$ cat config.mk
export PLATFORM = ihp-sg13g2
export DESIGN_NAME = memory_port
export DESIGN_NICKNAME = d
export VERILOG_FILES = /design/src/rtl/mem_port_pkg.sv /design/src/rtl/word_byte_lane.sv /design/src/rtl/memory_port.sv
export SDC_FILE = /design/constraint.sdc
export NUM_CORES = 1
export LEC_CHECK = 0
export BUFFER_PORTS_ARGS = -buffer_cell sg13g2_buf_2
export CAP_MARGIN = 20
export CORE_AREA = 24 24 155 287
export DETAILED_ROUTE_END_ITERATION = 12
export DIE_AREA = 0 0 179 311
export PLACE_DENSITY = 0.77
export SLEW_MARGIN = 30
export SYNTH_ARGS = -nofsm -noshare
export SYNTH_HDL_FRONTEND = slang
export SYNTH_SLANG_ARGS = --single-unit
$ cat constraint.sdc
create_clock -name clk -period 2.45 [get_ports clk]
set_input_delay 0.3675 -clock clk [delete_from_list [all_inputs] [get_ports clk]]
set_output_delay 0.3675 -clock clk [all_outputs]
set_load 0.02 [all_outputs]
$ cat src/rtl/mem_port_pkg.sv
// Shared types and constants for the multicycle memory front end.
package mem_port_pkg;

  // Access sequencer states.
  typedef enum logic [1:0] {
    IDLE = 2'd0,
    RD   = 2'd1,
    WR   = 2'd2,
    DONE = 2'd3
  } state_t;

  // Byte beats per 32-bit word over the 8-bit external bus.
  localparam int BEATS  = 4;
  localparam int LANE_W = 8;
  localparam int WORD_W = BEATS * LANE_W;

endpackage

$ cat src/rtl/word_byte_lane.sv
// Byte-lane helper: picks a byte out of a word for the write path and
// inserts an incoming byte into an assembly register for the read path.
module word_byte_lane #(
  parameter int BEATS  = 4,
  parameter int LANE_W = 8
) (
  input  logic                        clk,
  input  logic [BEATS*LANE_W-1:0]     word,
  input  logic [$clog2(BEATS)-1:0]    rd_idx,
  output logic [LANE_W-1:0]           rd_byte,
  input  logic                        ins_en,
  input  logic [$clog2(BEATS)-1:0]    ins_idx,
  input  logic [LANE_W-1:0]           ins_byte,
  output logic [BEATS*LANE_W-1:0]     asm_next
);

  logic [BEATS*LANE_W-1:0] asm_q;

  // Little-endian lane select: index 0 is bits [LANE_W-1:0].
  assign rd_byte = word[rd_idx*LANE_W +: LANE_W];

  // Assembly word with the current byte already merged, so the final beat
  // can be committed to MDR on the same edge that accepts it.
  always_comb begin
    asm_next = asm_q;
    asm_next[ins_idx*LANE_W +: LANE_W] = ins_byte;
  end

  // Assembly register holds bytes of an in-flight read; every byte is
  // rewritten before completion, so stale contents never escape.
  always_ff @(posedge clk) begin
    if (ins_en) asm_q <= asm_next;
  end

endmodule

$ cat src/rtl/memory_port.sv
// Multicycle memory front end: captures a one-cycle read/write request,
// performs it as byte beats on an 8-bit handshake bus, and holds MDR/IR.
module memory_port #(
  parameter int BEATS = 4
) (
  input  logic        clk,
  input  logic        rst,
  input  logic [31:0] pc_addr,
  input  logic [31:0] alu_addr,
  input  logic        IorD,
  input  logic        MemRead,
  input  logic        MemWrite,
  input  logic        IRWrite,
  input  logic [31:0] write_data,
  output logic [31:0] instruction,
  output logic [31:0] mdr,
  output logic        busy,
  output logic        done,
  output logic        req_err,
  output logic [31:0] ext_addr,
  output logic        ext_rd,
  output logic        ext_wr,
  output logic [7:0]  ext_wdata,
  input  logic [7:0]  ext_rdata,
  input  logic        ext_ack
);
  import mem_port_pkg::*;

  localparam int KW = $clog2(BEATS);

  state_t          state;
  logic [KW-1:0]   k;
  logic [KW-1:0]   k_nxt;
  logic [31:0]     base;
  logic [31:0]     wdata_q;
  logic            irw_q;
  logic [31:0]     req_base;
  logic            req_ok;
  logic [31:0]     lane_word;
  logic [KW-1:0]   lane_idx;
  logic [7:0]      lane_byte;
  logic [31:0]     asm_next;

  assign k_nxt    = k + KW'(1);
  assign req_base = (IorD ? alu_addr : pc_addr) & 32'hFFFF_FFFC;
  assign req_ok   = (state == IDLE) && (MemRead ^ MemWrite);

  // In IDLE the first byte comes straight from the request; afterwards the
  // next beat's byte is taken from the latched store data.
  assign lane_word = (state == IDLE) ? write_data : wdata_q;
  assign lane_idx  = (state == IDLE) ? '0 : k_nxt;

  word_byte_lane #(
    .BEATS  (BEATS),
    .LANE_W (LANE_W)
  ) u_lane (
    .clk      (clk),
    .word     (lane_word),
    .rd_idx   (lane_idx),
    .rd_byte  (lane_byte),
    .ins_en   ((state == RD) && ext_ack),
    .ins_idx  (k),
    .ins_byte (ext_rdata),
    .asm_next (asm_next)
  );

  // Request operands are held for the whole access; captured only on accept.
  always_ff @(posedge clk) begin
    if (req_ok) begin
      base    <= req_base;
      wdata_q <= write_data;
      irw_q   <= IRWrite;
    end
  end

  // Access sequencer with registered bus strobes, status pulses, MDR and IR.
  always_ff @(posedge clk or posedge rst) begin
    if (rst) begin
      state       <= IDLE;
      k           <= '0;
      ext_rd      <= 1'b0;
      ext_wr      <= 1'b0;
      busy        <= 1'b0;
      done        <= 1'b0;
      req_err     <= 1'b0;
      ext_addr    <= '0;
      ext_wdata   <= '0;
      instruction <= '0;
      mdr         <= '0;
    end else begin
      done    <= 1'b0;
      req_err <= 1'b0;
      case (state)
        IDLE: begin
          if (MemRead && MemWrite) begin
            req_err <= 1'b1;
          end else if (MemRead) begin
            state    <= RD;
            k        <= '0;
            ext_rd   <= 1'b1;
            busy     <= 1'b1;
            ext_addr <= req_base;
          end else if (MemWrite) begin
            state     <= WR;
            k         <= '0;
            ext_wr    <= 1'b1;
            busy      <= 1'b1;
            ext_addr  <= req_base;
            ext_wdata <= lane_byte;
          end
        end
        RD, WR: begin
          if (ext_ack) begin
            if (k == KW'(BEATS - 1)) begin
              state  <= DONE;
              ext_rd <= 1'b0;
              ext_wr <= 1'b0;
              busy   <= 1'b0;
              done   <= 1'b1;
              if (state == RD) begin
                mdr <= asm_next;
                if (irw_q) instruction <= asm_next;
              end
            end else begin
              k        <= k_nxt;
              ext_addr <= base + 32'(k_nxt);
              if (state == WR) ext_wdata <= lane_byte;
            end
          end
        end
        DONE: begin
          state <= IDLE;
        end
        default: begin
          state <= IDLE;
        end
      endcase
    end
  end

endmodule

Yosys cells after proc, flatten, opt, wreduce, memory -nomap -nowiden
Index checks and enable logic that the tools add are counted.

Output and inout bits: 109. Bits in registers: 208. Logic and storage cells: 95.

Reduce and logical (&&, ||, !) cells: 14. $add $sub $neg: 3. Muxes and demuxes: 46. Shifts and indexed selects: 3. Equality and inequality tests: 13. Bitwise gates (word level): 1.

Operators by type and width (number): 32-bit 2-to-1 mux (7); 32-bit case mux with 2 select lines (1); 8-bit 2-to-1 mux (6); 5-bit negation with 34-bit output (1); 8-bit by 34-bit variable shift with 32-bit output, first input constant (1); 8-bit by 34-bit indexed part select with 32-bit output (1); 32-bit by 2-bit adder with 32-bit output (1); 32-bit bitwise mux (1); 32-bit by 6-bit indexed part select with 8-bit output (1); 2-bit 2-to-1 mux (11); 5-bit AND reduction (4); 2-bit inequality test, second input constant (8); 8-bit case mux with 2 select lines (1); 1-bit 2-to-1 mux (14); 4-bit AND reduction (2); 7-bit AND reduction (1); 2-bit == test, second input constant (3); 1-bit case mux with 2 select lines (3); 2-bit case mux with 3 select lines (1); 6-bit AND reduction (1); 2-bit case mux with 2 select lines (1); 1-bit logical AND (3); 3-bit inequality test, second input constant (1); 2-bit by 1-bit adder with 2-bit output, second input constant (1); 5 further kinds (5).

Longest topological paths before layout
Gate-level depths: netlist of run 1.

Depth after elaboration: 7. Mapped depth: 8. Gate-level depth less buffers: 4.

Hierarchy
A second synthesis of run 1 with hierarchy kept.

Cells, all modules: 738. Area total of the unflattened synthesis: 17314.8 sq um.

By module, submodules not included: memory_port (sequential area each 8524.1 sq um, cells an instance 617, instances 1, area an instance 14090.6 sq um); word_byte_lane (sequential area each 1567.6 sq um, cells an instance 121, instances 1, area an instance 3224.2 sq um).

Worst setup path after synthesis of run 1
No wires, ideal clock.

Path kind: in2reg. Start: input ext_ack. End: register instruction[24]. Path slack: 1239 ps. Buffers on the path: 4. Stages: 8. Library setup time: 122 ps. Required time: 2328 ps. Arrival: 1089 ps. Cell sequence: buf_4 nand2_2 nor3_2 buf_2 and2_1 buf_8 buf_16 mux2_1.

Cells in the longest elaborated chain, start to end: 1.

RTL lines: from (decl) (line memory_port.sv:25) `input logic ext_ack`; 5-bit AND reduction (no source line); to (signal assigned) (line memory_port.sv:122) `if (irw_q) instruction <= asm_next;`; to (decl) (line memory_port.sv:15) `output logic [31:0] instruction,`.

Every way passes these cells. A chain may end at the register's enable or synchronous reset.

Final worst setup path of run 1
Start: register state[0]. End: register ext_addr[20].

Cells in the longest elaborated chain, start to end: 4.

RTL lines: from (decl) (line memory_port.sv:31) `state_t state;`; from (signal assigned) (line memory_port.sv:79) `state <= IDLE;`; from (signal assigned) (line memory_port.sv:98) `state <= RD;`; from (signal assigned) (line memory_port.sv:104) `state <= WR;`; 2-bit by 1-bit == test with 1-bit output or 2-bit == test (tied branches) (line memory_port.sv:93) `case (state)`; 2-bit OR reduction (line memory_port.sv:93); 2-bit inequality test (no source line) or 2-bit nonzero test (tied branches); 5-bit AND reduction (no source line); to (signal assigned) (line memory_port.sv:102) `ext_addr <= req_base;`; to (signal assigned) (line memory_port.sv:108) `ext_addr <= req_base;`; to (signal assigned) (line memory_port.sv:126) `ext_addr <= base + 32'(k_nxt);`; to (decl) (line memory_port.sv:20) `output logic [31:0] ext_addr,`.

Several ways; a longest one is shown, not always the timed one.

==> out/results.ini, run 1 <==
[run_status]
outcome = finished with violations
violations = fanout limit

[grt]
grt_overflow = 0
grt_max_degree = 17
grt_pass1_wl_um = 47800
antenna_found_initial = 0
grt_usage_pct = 7.77
grt_pass1_vias = 6474

[detailed_routing]
drt-total-wl_um = 32300
num_vias = 6107
avgViaCountPerCell = 5.58
drt_pass1_iterations = 4
drt_iter0_drc = 228
antenna_left = 0
wl_per_cell_um = 29.5
drc = 0

[floorplanning]
io_pins = 220
die_area_mm2 = 0.0557
die_h_um = 311
die_x_um = 179
start_util_pct = 48.8
nWellTaps = 0
rows = 68
core_area_mm2 = 0.0336

[layout]
finalNetCount = 1202
postLayoutCoreUtil_pct = 60.5
diodes = 0
drive_above_1_share_pct = 25.0
final_cells = 1095
area_growth_pct = 23.8

[worst_setup_path]
crit_arrival_ps = 1940
cp_slowest_cell = xor2_1
r2r_end = ext_addr[20]
critPathBufInv = 4
crit_path_max_fanout = 8
worst_path_largest_cell_delay_ps = 320
worstPathCellList = buf_1 -> xor2_1 -> buf_1 -> buf_1 -> buf_1 -> nand2_1 -> o21ai_1 -> mux2_1
crit_top_cell = buf_1
end_kind = flip-flop
reg2reg_from = state[0]
crit_type = flip-flop to flip-flop
required_ps = 2710
crit_family = buffers and inverters
rr_worst_depth = 8
worst_setup_path_start_kind = flip-flop
r2r_slack_ps = 770

[cts]
cts_htree_levels = 5
numCtsBuffers = 49
ctsHoldBuffers = 0
postCtsSetupRepairBufs = 0
ctsResizeCount = 0
cts_buffer_depth = 3
cts.clk_slew.worst_paths_ps = 30
clk_latency_ps = 370
cts_tree = built
clock_sinks = 198
root_buffer = buf_8

[synth]
ys_seq_area_share_pct = 59.2
syn_avg_cell_area_um2 = 22.7
syn_inst = 723
ys_ff_latch = 198
synthesis.area_mm2 = 0.0164
yosysWarnings = 1
synth.distinct_cells = 25

[power_and_ir_drop]
power.density_mw_per_mm2 = 682
total_power_mw = 13.8
peakVddDrop_mv = 5.67
total_leakage_power_nw = 981

[place]
dpl.cell_count = 1040
dpl.hpwl_um = 25600
gp_congestion = 0.545
numPortBuffers = 215

[timing]
post-route-period-util_pct = 68.7
fmax_mhz = 594
setup_viol = 0
finalCriticalPeriod_ps = 1680
fin_skew_ps = 7.84
setup-tns-final_ps = 0
hold_viol_final = 0
drv_fanout = 1
rsz0062_at_grt = false
drv_slew = 0
worstMarginPinSlew_ps = 555
slew-limit-headroom_pct = 77.9

[worst_hold_path]
worstHoldStart = MemRead
worstHoldPathType = primary input to flip-flop
min_to = req_err
min_path_cells = 2

[job]
max_cap_violations = 0

## layer usage
metal | global-route usage, % | vias to the layer above | routed length, um
Metal1 | - | 3314 | -
Metal5 | 0 | - | 0
Metal4 | 0.0316 | 0 | 459
Metal3 | 12.4 | 51 | 14700
Metal2 | 19.3 | 2742 | 17100
## state kept, by name (all words and copies together) (netlist names)
signal,flops
ext_rd,1
ext_addr,32
irw_q,1
base,30
done,1
ext_wdata,8
state,2
mdr,32
instruction,32
wdata_q,32
ext_wr,1
req_err,1
busy,1
u_lane.asm_q,24
## cells in the mapped netlist
| cell | count | share of area [%] |
|---|---|---|
| a21oi_1 | 32 | 1.8 |
| and2_1 | 1 | 0.055 |
| and3_1 | 1 | 0.077 |
| buf_1 | 22 | 0.97 |
| buf_16 | 3 | 0.83 |
| buf_2 | 22 | 1.2 |
| buf_4 | 10 | 0.89 |
| buf_8 | 7 | 1.0 |
| dfrbpq_1 | 198 | 59 |
| inv_1 | 7 | 0.23 |
| mux2_1 | 199 | 22 |
| nand2_1 | 71 | 3.1 |
| nand2_2 | 3 | 0.20 |
| nand2b_1 | 5 | 0.28 |
| nand3_1 | 20 | 1.1 |
| nand3b_1 | 10 | 0.77 |
| nor2_1 | 2 | 0.089 |
| nor2b_1 | 33 | 1.8 |
| nor3_1 | 1 | 0.055 |
| nor3_2 | 1 | 0.10 |
| nor4_1 | 1 | 0.066 |
| o21ai_1 | 71 | 3.9 |
| or2_1 | 1 | 0.055 |
| tiehi | 1 | 0.044 |
| xor2_1 | 1 | 0.089 |
## where the power goes
group          total, mW  switching (mW)  internal [mW]
combinational       3.90            1.88           2.01
sequential          7.02           0.533           6.48
clock               2.92           0.973           1.95
total               13.8            3.39           10.4
## logic make-up (layout without fill, tap and decap cells)
logic type	after synthesis	in the layout	share of synthesized area (%)
multiplexers	199	199	22.0
flip-flops	198	198	59.2
AND/OR/NAND/NOR	150	150	7.83
AO/OA/AOI/OAI	103	103	5.70
buffers and inverters	71	357	5.15
other	1	87	0.0443
XOR/XNOR	1	1	0.0885
## placed cells by master (no fill, tap or decap), drive strengths merged
| cell type | netlist | layout |
|---|---|---|
| a21oi | 32 | 32 |
| and2 | 1 | 1 |
| and3 | 1 | 1 |
| buf | 64 | 344 |
| dfrbpq | 198 | 198 |
| inv | 7 | 13 |
| mux2 | 199 | 199 |
| nand2 | 74 | 74 |
| nand2b | 5 | 5 |
| nand3 | 20 | 20 |
| nand3b | 10 | 10 |
| nor2 | 2 | 2 |
| nor2b | 33 | 33 |
| nor3 | 2 | 2 |
| nor4 | 1 | 1 |
| o21ai | 71 | 71 |
| or2 | 1 | 1 |
| tiehi | 1 | 87 |
| xor2 | 1 | 1 |
## cell type report
cell class / instances / area, um2
fill: 1673 / 13300
sequential: 198 / 9700
multi-input combinational: 453 / 5840
timing repair buffer: 295 / 2540
clock buffer: 49 / 1500
tie: 87 / 631
inverter: 7 / 39.9
clock inverter: 6 / 32.7
## worst max-delay path by stage
stage | cells past startpoint | to | start | slack (ps)
after floorplan | 1 | busy | rst | 900
after global placement | 7 | wdata_q[26] | MemWrite | 570
after detailed placement | 7 | wdata_q[12] | MemWrite | 520
after CTS | 8 | ext_addr[24] | state[0] | 750
after global routing | 8 | ext_addr[20] | state[0] | 570
final | 8 | ext_addr[20] | state[0] | 770
## per-stage QoR
step / cell area [um2] / setup WS (ps) / hold WS, ps
floorplan: 17000 / 902 / 263
global placement: 18800 / 569 / 272
detailed placement: 18800 / 520 / 276
CTS: 20300 / 754 / 149
global route: 20300 / 569 / 119
finish: 20300 / 768 / 162
(Power assumes the default switching activity.)
==> inputs of run 2 (changes only) <==
clock period = 1.4 ns   (was 2.45 ns; I/O delays follow)
==> out/results.ini, run 2 (synthesized netlist as in run 1, its figures left out) <==
[worst_setup_path]
crit_arrival_ps = 1640  ; -300 ps
worstPathCellList = dlygate4sd3_1 -> buf_2 -> nor2b_1 -> o21ai_1 -> buf_2 -> nand2_2 -> buf_1 -> mux2_1
crit_top_cell = buf_2
crit_type = primary input to flip-flop
end_kind = flip-flop
required_ps = 1650  ; -1060 ps
crit_path_max_fanout = 8  ; unchanged
cp_slowest_cell = dlygate4sd3_1
worst_path_largest_cell_delay_ps = 400  ; +80 ps
worst_setup_path_start_kind = primary input
rr_worst_depth = 6  ; -2

[layout]
diodes = 0  ; unchanged
final_cells = 1133  ; +3.5%
finalNetCount = 1240  ; +3.2%
mostFrequentLayoutCell = buf_2
final_cell_area_mm2 = 0.0209  ; +3.0%
nFillCells = 1626  ; -2.8%
area_growth_pct = 27.4
final_cell_mix = buf_2, mux2_1, dfrbpq_1
drive_above_1_share_pct = 27.0  ; +2.0 points

[timing]
setup_viol = 0  ; unchanged
worstMarginPinSlew_ps = 251  ; -304 ps
post-route-period-util_pct = 99.2
drv_slew = 0  ; unchanged
fin_skew_ps = 11.2  ; +3.40 ps
finalCriticalPeriod_ps = 1390
layout_setup_ws_ps = 11.9  ; -756 ps
fmax_mhz = 720
hold_viol_final = 0  ; unchanged
setup-tns-final_ps = 0  ; unchanged
slew-limit-headroom_pct = 90.0  ; +12 points
rsz0062_at_grt = false
drv_fanout = 1  ; unchanged

[grt]
grt_overflow = 0  ; unchanged
grt_usage_pct = 7.97  ; +0.20 points
antenna_found_initial = 0  ; unchanged
grt_pass1_wl_um = 49200  ; +2.8%
grt_pass1_vias = 6712  ; +3.7%
grt_max_degree = 17  ; unchanged

[detailed_routing]
drt-total-wl_um = 33200  ; +2.8%
antenna_left = 0  ; unchanged
drc = 0  ; unchanged
drt_pass1_iterations = 6  ; +2
num_vias = 6283  ; +2.9%
dr_wl_metal3_um = 14800  ; +0.55%
avgViaCountPerCell = 5.55  ; -0.57%
wl_per_cell_um = 29.3  ; -0.66%
metal4WireLength_um = 405  ; -12%
metal2Wirelength_um = 18000  ; +5.1%
drt_iter0_drc = 246  ; +7.9%

[place]
dpl.cell_count = 1063  ; +2.2%
place_ws_ps = 25.5  ; -495 ps
gp_congestion = 0.547  ; +0.29%
numPortBuffers = 215  ; unchanged
placed_area_mm2 = 0.0191  ; +1.9%
dpl.hpwl_um = 26000  ; +1.7%

[power_and_ir_drop]
power.density_mw_per_mm2 = 1180  ; +73%
total_power_mw = 24.7  ; +78%
total_leakage_power_nw = 955  ; -2.7%
peakVddDrop_mv = 10.9  ; +92%

[cts]
cts_tree = built
clk_latency_ps = 380  ; about the same
cts_buffer_depth = 3  ; unchanged
root_buffer = buf_8
clock_sinks = 198  ; unchanged
cts.clk_slew.worst_paths_ps = 30  ; about the same
cts_htree_levels = 5  ; unchanged
numCtsBuffers = 49  ; unchanged

[floorplanning]
io_pins = 220  ; unchanged
nWellTaps = 0  ; unchanged
die_x_um = 179  ; unchanged
start_util_pct = 48.8  ; unchanged
die_area_mm2 = 0.0557  ; unchanged
die_h_um = 311  ; unchanged
rows = 68  ; unchanged
core_area_mm2 = 0.0336  ; unchanged

[worst_hold_path]
worstHoldPathType = primary input to flip-flop
min_path_cells = 2  ; unchanged

[run_status]
outcome = finished with violations
violations = fanout limit

[job]
max_cap_violations = 0  ; unchanged

[run 2: cell types whose count changed in the layout (fill, tap and decap cells not counted)]
cell / delta
buf_4: +2
dlygate4sd3_1: +14
buf_8: +9
buf_2: +21
buf_1: -8
[run 2: worst paths after layout]
check | start | endpoint | slack [ps]
max in group asynchronous | rst | mdr[26] | 820
min in group asynchronous | rst | ext_addr[23] | 170
max reg2reg | state[0] | instruction[30] | 110
max | MemRead | ext_addr[3] | 10
min reg2reg | base[25] | base[25] | 280
min | write_data[15] | wdata_q[15] | 30
[run 2: area by class of cell]
class | instances | area, um2 | area share, %
flip-flops and latches | 198 | 9700 | 46.4
multi-input cells | 453 | 5840 | 28.0
repair buffers | 333 | 3140 | 15.0
clock buffers | 49 | 1500 | 7.20
tie cells | 87 | 631 | 3.02
inverters | 7 | 39.9 | 0.191
clock inverters | 6 | 32.7 | 0.156
[run 2: metal layers]
layer   track usage [%]  vias up  part of all wire, %
Metal1                -     3401                    -
Metal3             12.4       74                   45
Metal5                0        -                    0
Metal4            0.119        0                  1.2
Metal2             20.1     2808                   54
[run 2: critical path, delay by kind of cell]
family                 cells  cell delay [ps]
AO/OA/AOI/OAI              1              120
buffers and inverters      4              860
multiplexers               1              220
AND/OR/NAND/NOR            2              240
[run 2: timing repair]
action,4_1_cts,5_1_grt
hold buffers,5,9
gates resized for setup,0,3
setup endpoints to repair,0,38
hold endpoints to repair,4,9
setup buffers,0,1
[run 2: metrics by stage]
stage | hold WS [ps] | utilization, %
after floorplan | 263 | -
after global placement | 271 | 57.0
after detailed placement | 277 | 57.0
after CTS | 6.61 | 61.8
after global routing | 0.508 | 62.3
final | 28.4 | 62.3
[run 2: power by group]
| group | switching [mW] | internal (mW) | total, mW |
|---|---|---|---|
| sequential | 0.950 | 11.3 | 12.3 |
| clock | 1.72 | 3.41 | 5.13 |
| combinational | 3.41 | 3.82 | 7.23 |
==> inputs of run 3 (changes only) <==
CORE_AREA = 24 24 200 377   (was 24 24 155 287)
CTS_CLUSTER_DIAMETER = 80   (was default)
DIE_AREA = 0 0 224 401   (was 0 0 179 311)
PLACE_DENSITY = default   (was 0.77)
==> out/results.ini, run 3 (synthesized netlist as in run 1, its figures left out) <==
[timing]
fmax_mhz = 784  ; +8.8%
fin_skew_ps = 6.25  ; -4.99 ps
setup_viol = 0  ; unchanged
finalCriticalPeriod_ps = 1280  ; -112 ps
hold_viol_final = 0  ; unchanged
rsz0062_at_grt = false
post-route-period-util_pct = 91.1  ; -8.0 points
worstMarginPinSlew_ps = 273  ; +22.1 ps
setup-tns-final_ps = 0  ; unchanged
slew-limit-headroom_pct = 89.1  ; -0.88 points
whs_ps = 84.7  ; +56.3 ps
drv_fanout = 1  ; unchanged
drv_slew = 0  ; unchanged

[power_and_ir_drop]
peakVddDrop_mv = 11.9  ; +9.2%
power_frac_comb_pct = 27.0  ; -2.3 points
internal_power_mw = 20.2  ; +8.7%
sw_frac_of_total_pct = 24.1  ; -0.54 points
p_switching_mw = 6.42  ; +5.6%
power.density_mw_per_mm2 = 1240  ; +5.4%
total_power_mw = 26.6  ; +7.9%
seqPwrFrac_pct = 46.2  ; -3.7 points
clkPwrFrac_pct = 26.8  ; +6.0 points
total_leakage_power_nw = 2640  ; +180%

[worst_setup_path]
worst_path_largest_cell_delay_ps = 260  ; -140 ps
required_ps = 1580  ; -70 ps
worstPathCellList = nand2_2 -> nor3_2 -> buf_2 -> buf_4 -> buf_2 -> mux2_1
crit_type = flip-flop to flip-flop
end_kind = flip-flop
critPathBufInv = 3  ; -1
crit_path_max_fanout = 8  ; unchanged
worst_setup_path_start_kind = flip-flop
crit_top_cell = buf_2
cp_slowest_cell = dfrbpq_1
crit_arrival_ps = 1450  ; -190 ps
crit_family = buffers and inverters

[cts]
ctsHoldBuffers = 0  ; -5
clock_sinks = 198  ; unchanged
root_buffer = buf_16
cts_buffer_depth = 3  ; unchanged
cts_htree_levels = 5  ; unchanged
postCtsSetupRepairBufs = 0  ; unchanged
cts.clk_slew.worst_paths_ps = 20  ; about the same
cts_tree = built
ctsResizeCount = 0  ; unchanged
clk_latency_ps = 300  ; -80 ps
numCtsBuffers = 49  ; unchanged

[grt]
antenna_found_initial = 0  ; unchanged
grt_overflow = 0  ; unchanged
use_metal3_pct = 8.62  ; -3.7 points
gr-usage-metal2_pct = 13.9  ; -6.2 points
grt_busiest_layer = Metal2
use_metal4_pct = 0  ; -0.12 points
grt_max_degree = 17  ; unchanged
grt_pass1_vias = 6768  ; +0.83%
grt_usage_pct = 5.48  ; -2.5 points
grt_pass1_wl_um = 53400  ; +8.5%

[detailed_routing]
drc = 0  ; unchanged
wl_per_cell_um = 32.8  ; +12%
avgViaCountPerCell = 5.56  ; +0.33%
num_vias = 6248  ; -0.56%
drt_pass1_iterations = 4  ; -2
drt_iter0_drc = 208  ; -15%
antenna_left = 0  ; unchanged
metal2Wirelength_um = 19800  ; +9.8%
dr_wl_metal3_um = 16600  ; +13%
drt-total-wl_um = 36900  ; +11%
metal4WireLength_um = 436  ; +7.7%

[place]
gp_congestion = 0.545  ; -0.37%
numPortBuffers = 215  ; unchanged
dpl.hpwl_um = 29700  ; +14%

[floorplanning]
core_area_mm2 = 0.0611  ; +82%
start_util_pct = 26.8  ; -22 points
die_x_um = 224  ; +25%
io_pins = 220  ; unchanged
die_area_mm2 = 0.0898  ; +61%
nWellTaps = 0  ; unchanged
die_h_um = 401  ; +29%
rows = 92  ; +35%

[worst_hold_path]
worstHoldPathType = primary input to flip-flop

[layout]
nFillCells = 3825  ; +140%
final_cell_mix = buf_2, mux2_1, dfrbpq_1
drive_above_1_share_pct = 28.3  ; +1.3 points
diodes = 0  ; unchanged
postLayoutCoreUtil_pct = 35.0  ; -27 points
finalNetCount = 1230  ; -0.81%
area_growth_pct = 30.5
mostFrequentLayoutCell = buf_2

[run_status]
violations = fanout limit
outcome = finished with violations

[job]
max_cap_violations = 0  ; unchanged

run 3: cell types whose count changed in the layout (fill, tap and decap cells not counted), sizes merged:
cell / change
dlygate4sd3: -14
buf: +4
run 3: worst register-to-register path: stages (launching register included):
cell and delay (ps):
dfrbpq_1 260, nand2_2 90, nor3_2 110, buf_2 160, buf_4 160, buf_2 180, mux2_1 190
run 3: layout make-up:
cell class / count / area, um2 / area share, %
sequential: 198 / 9700 / 45.3
multi-input combinational: 453 / 5840 / 27.3
timing repair buffer: 323 / 2930 / 13.7
clock buffer: 49 / 2220 / 10.4
tie: 87 / 631 / 2.95
inverter: 7 / 39.9 / 0.187
clock inverter: 6 / 32.7 / 0.153
run 3: path summary, 6_finish.rpt:
kind                              from          end  slack (ps)  cells past startpoint
setup / recovery           ext_addr[1]      mdr[22]         120                      6
hold / removal                 MemRead      req_err          80                      2
setup reg to reg           ext_addr[1]      mdr[22]         120                      6
hold reg to reg                base[3]      base[3]         280                      2
max in group asynchronous          rst      mdr[30]         700                      4
min in group asynchronous          rst  ext_addr[4]         380                      3
run 3: layer usage:
layer | vias to the layer above | part of all wire (%)
Metal1 | 3379 | -
Metal2 | 2814 | 54
Metal3 | 53 | 45
Metal4 | 2 | 1.2
Metal5 | - | 0.011
run 3: power by group through the flow:
| stage | Clock (mW) | Combinational (mW) | Sequential (mW) |
|---|---|---|---|
| after floorplan | 0 | 4.37 | 12.9 |
| after global placement | 0 | 7.24 | 12.3 |
| after detailed placement | 0 | 7.34 | 12.4 |
| after CTS | 7.23 | 7.35 | 12.3 |
| after global routing | 7.44 | 7.89 | 12.5 |
| final | 7.12 | 7.19 | 12.3 |
run 3: per-stage QoR:
stage / cell area, um2 / worst slack (ps) / std cells
2_1_floorplan: 17000 / 9.84 / 809
3_3_place_gp: 19100 / 125 / 1068
3_5_place_dp: 19100 / 82.4 / 1068
4_1_cts: 21400 / 87.5 / 1123
5_1_grt: 21400 / 10.0 / 1123
6_report: 21400 / 124 / 1123
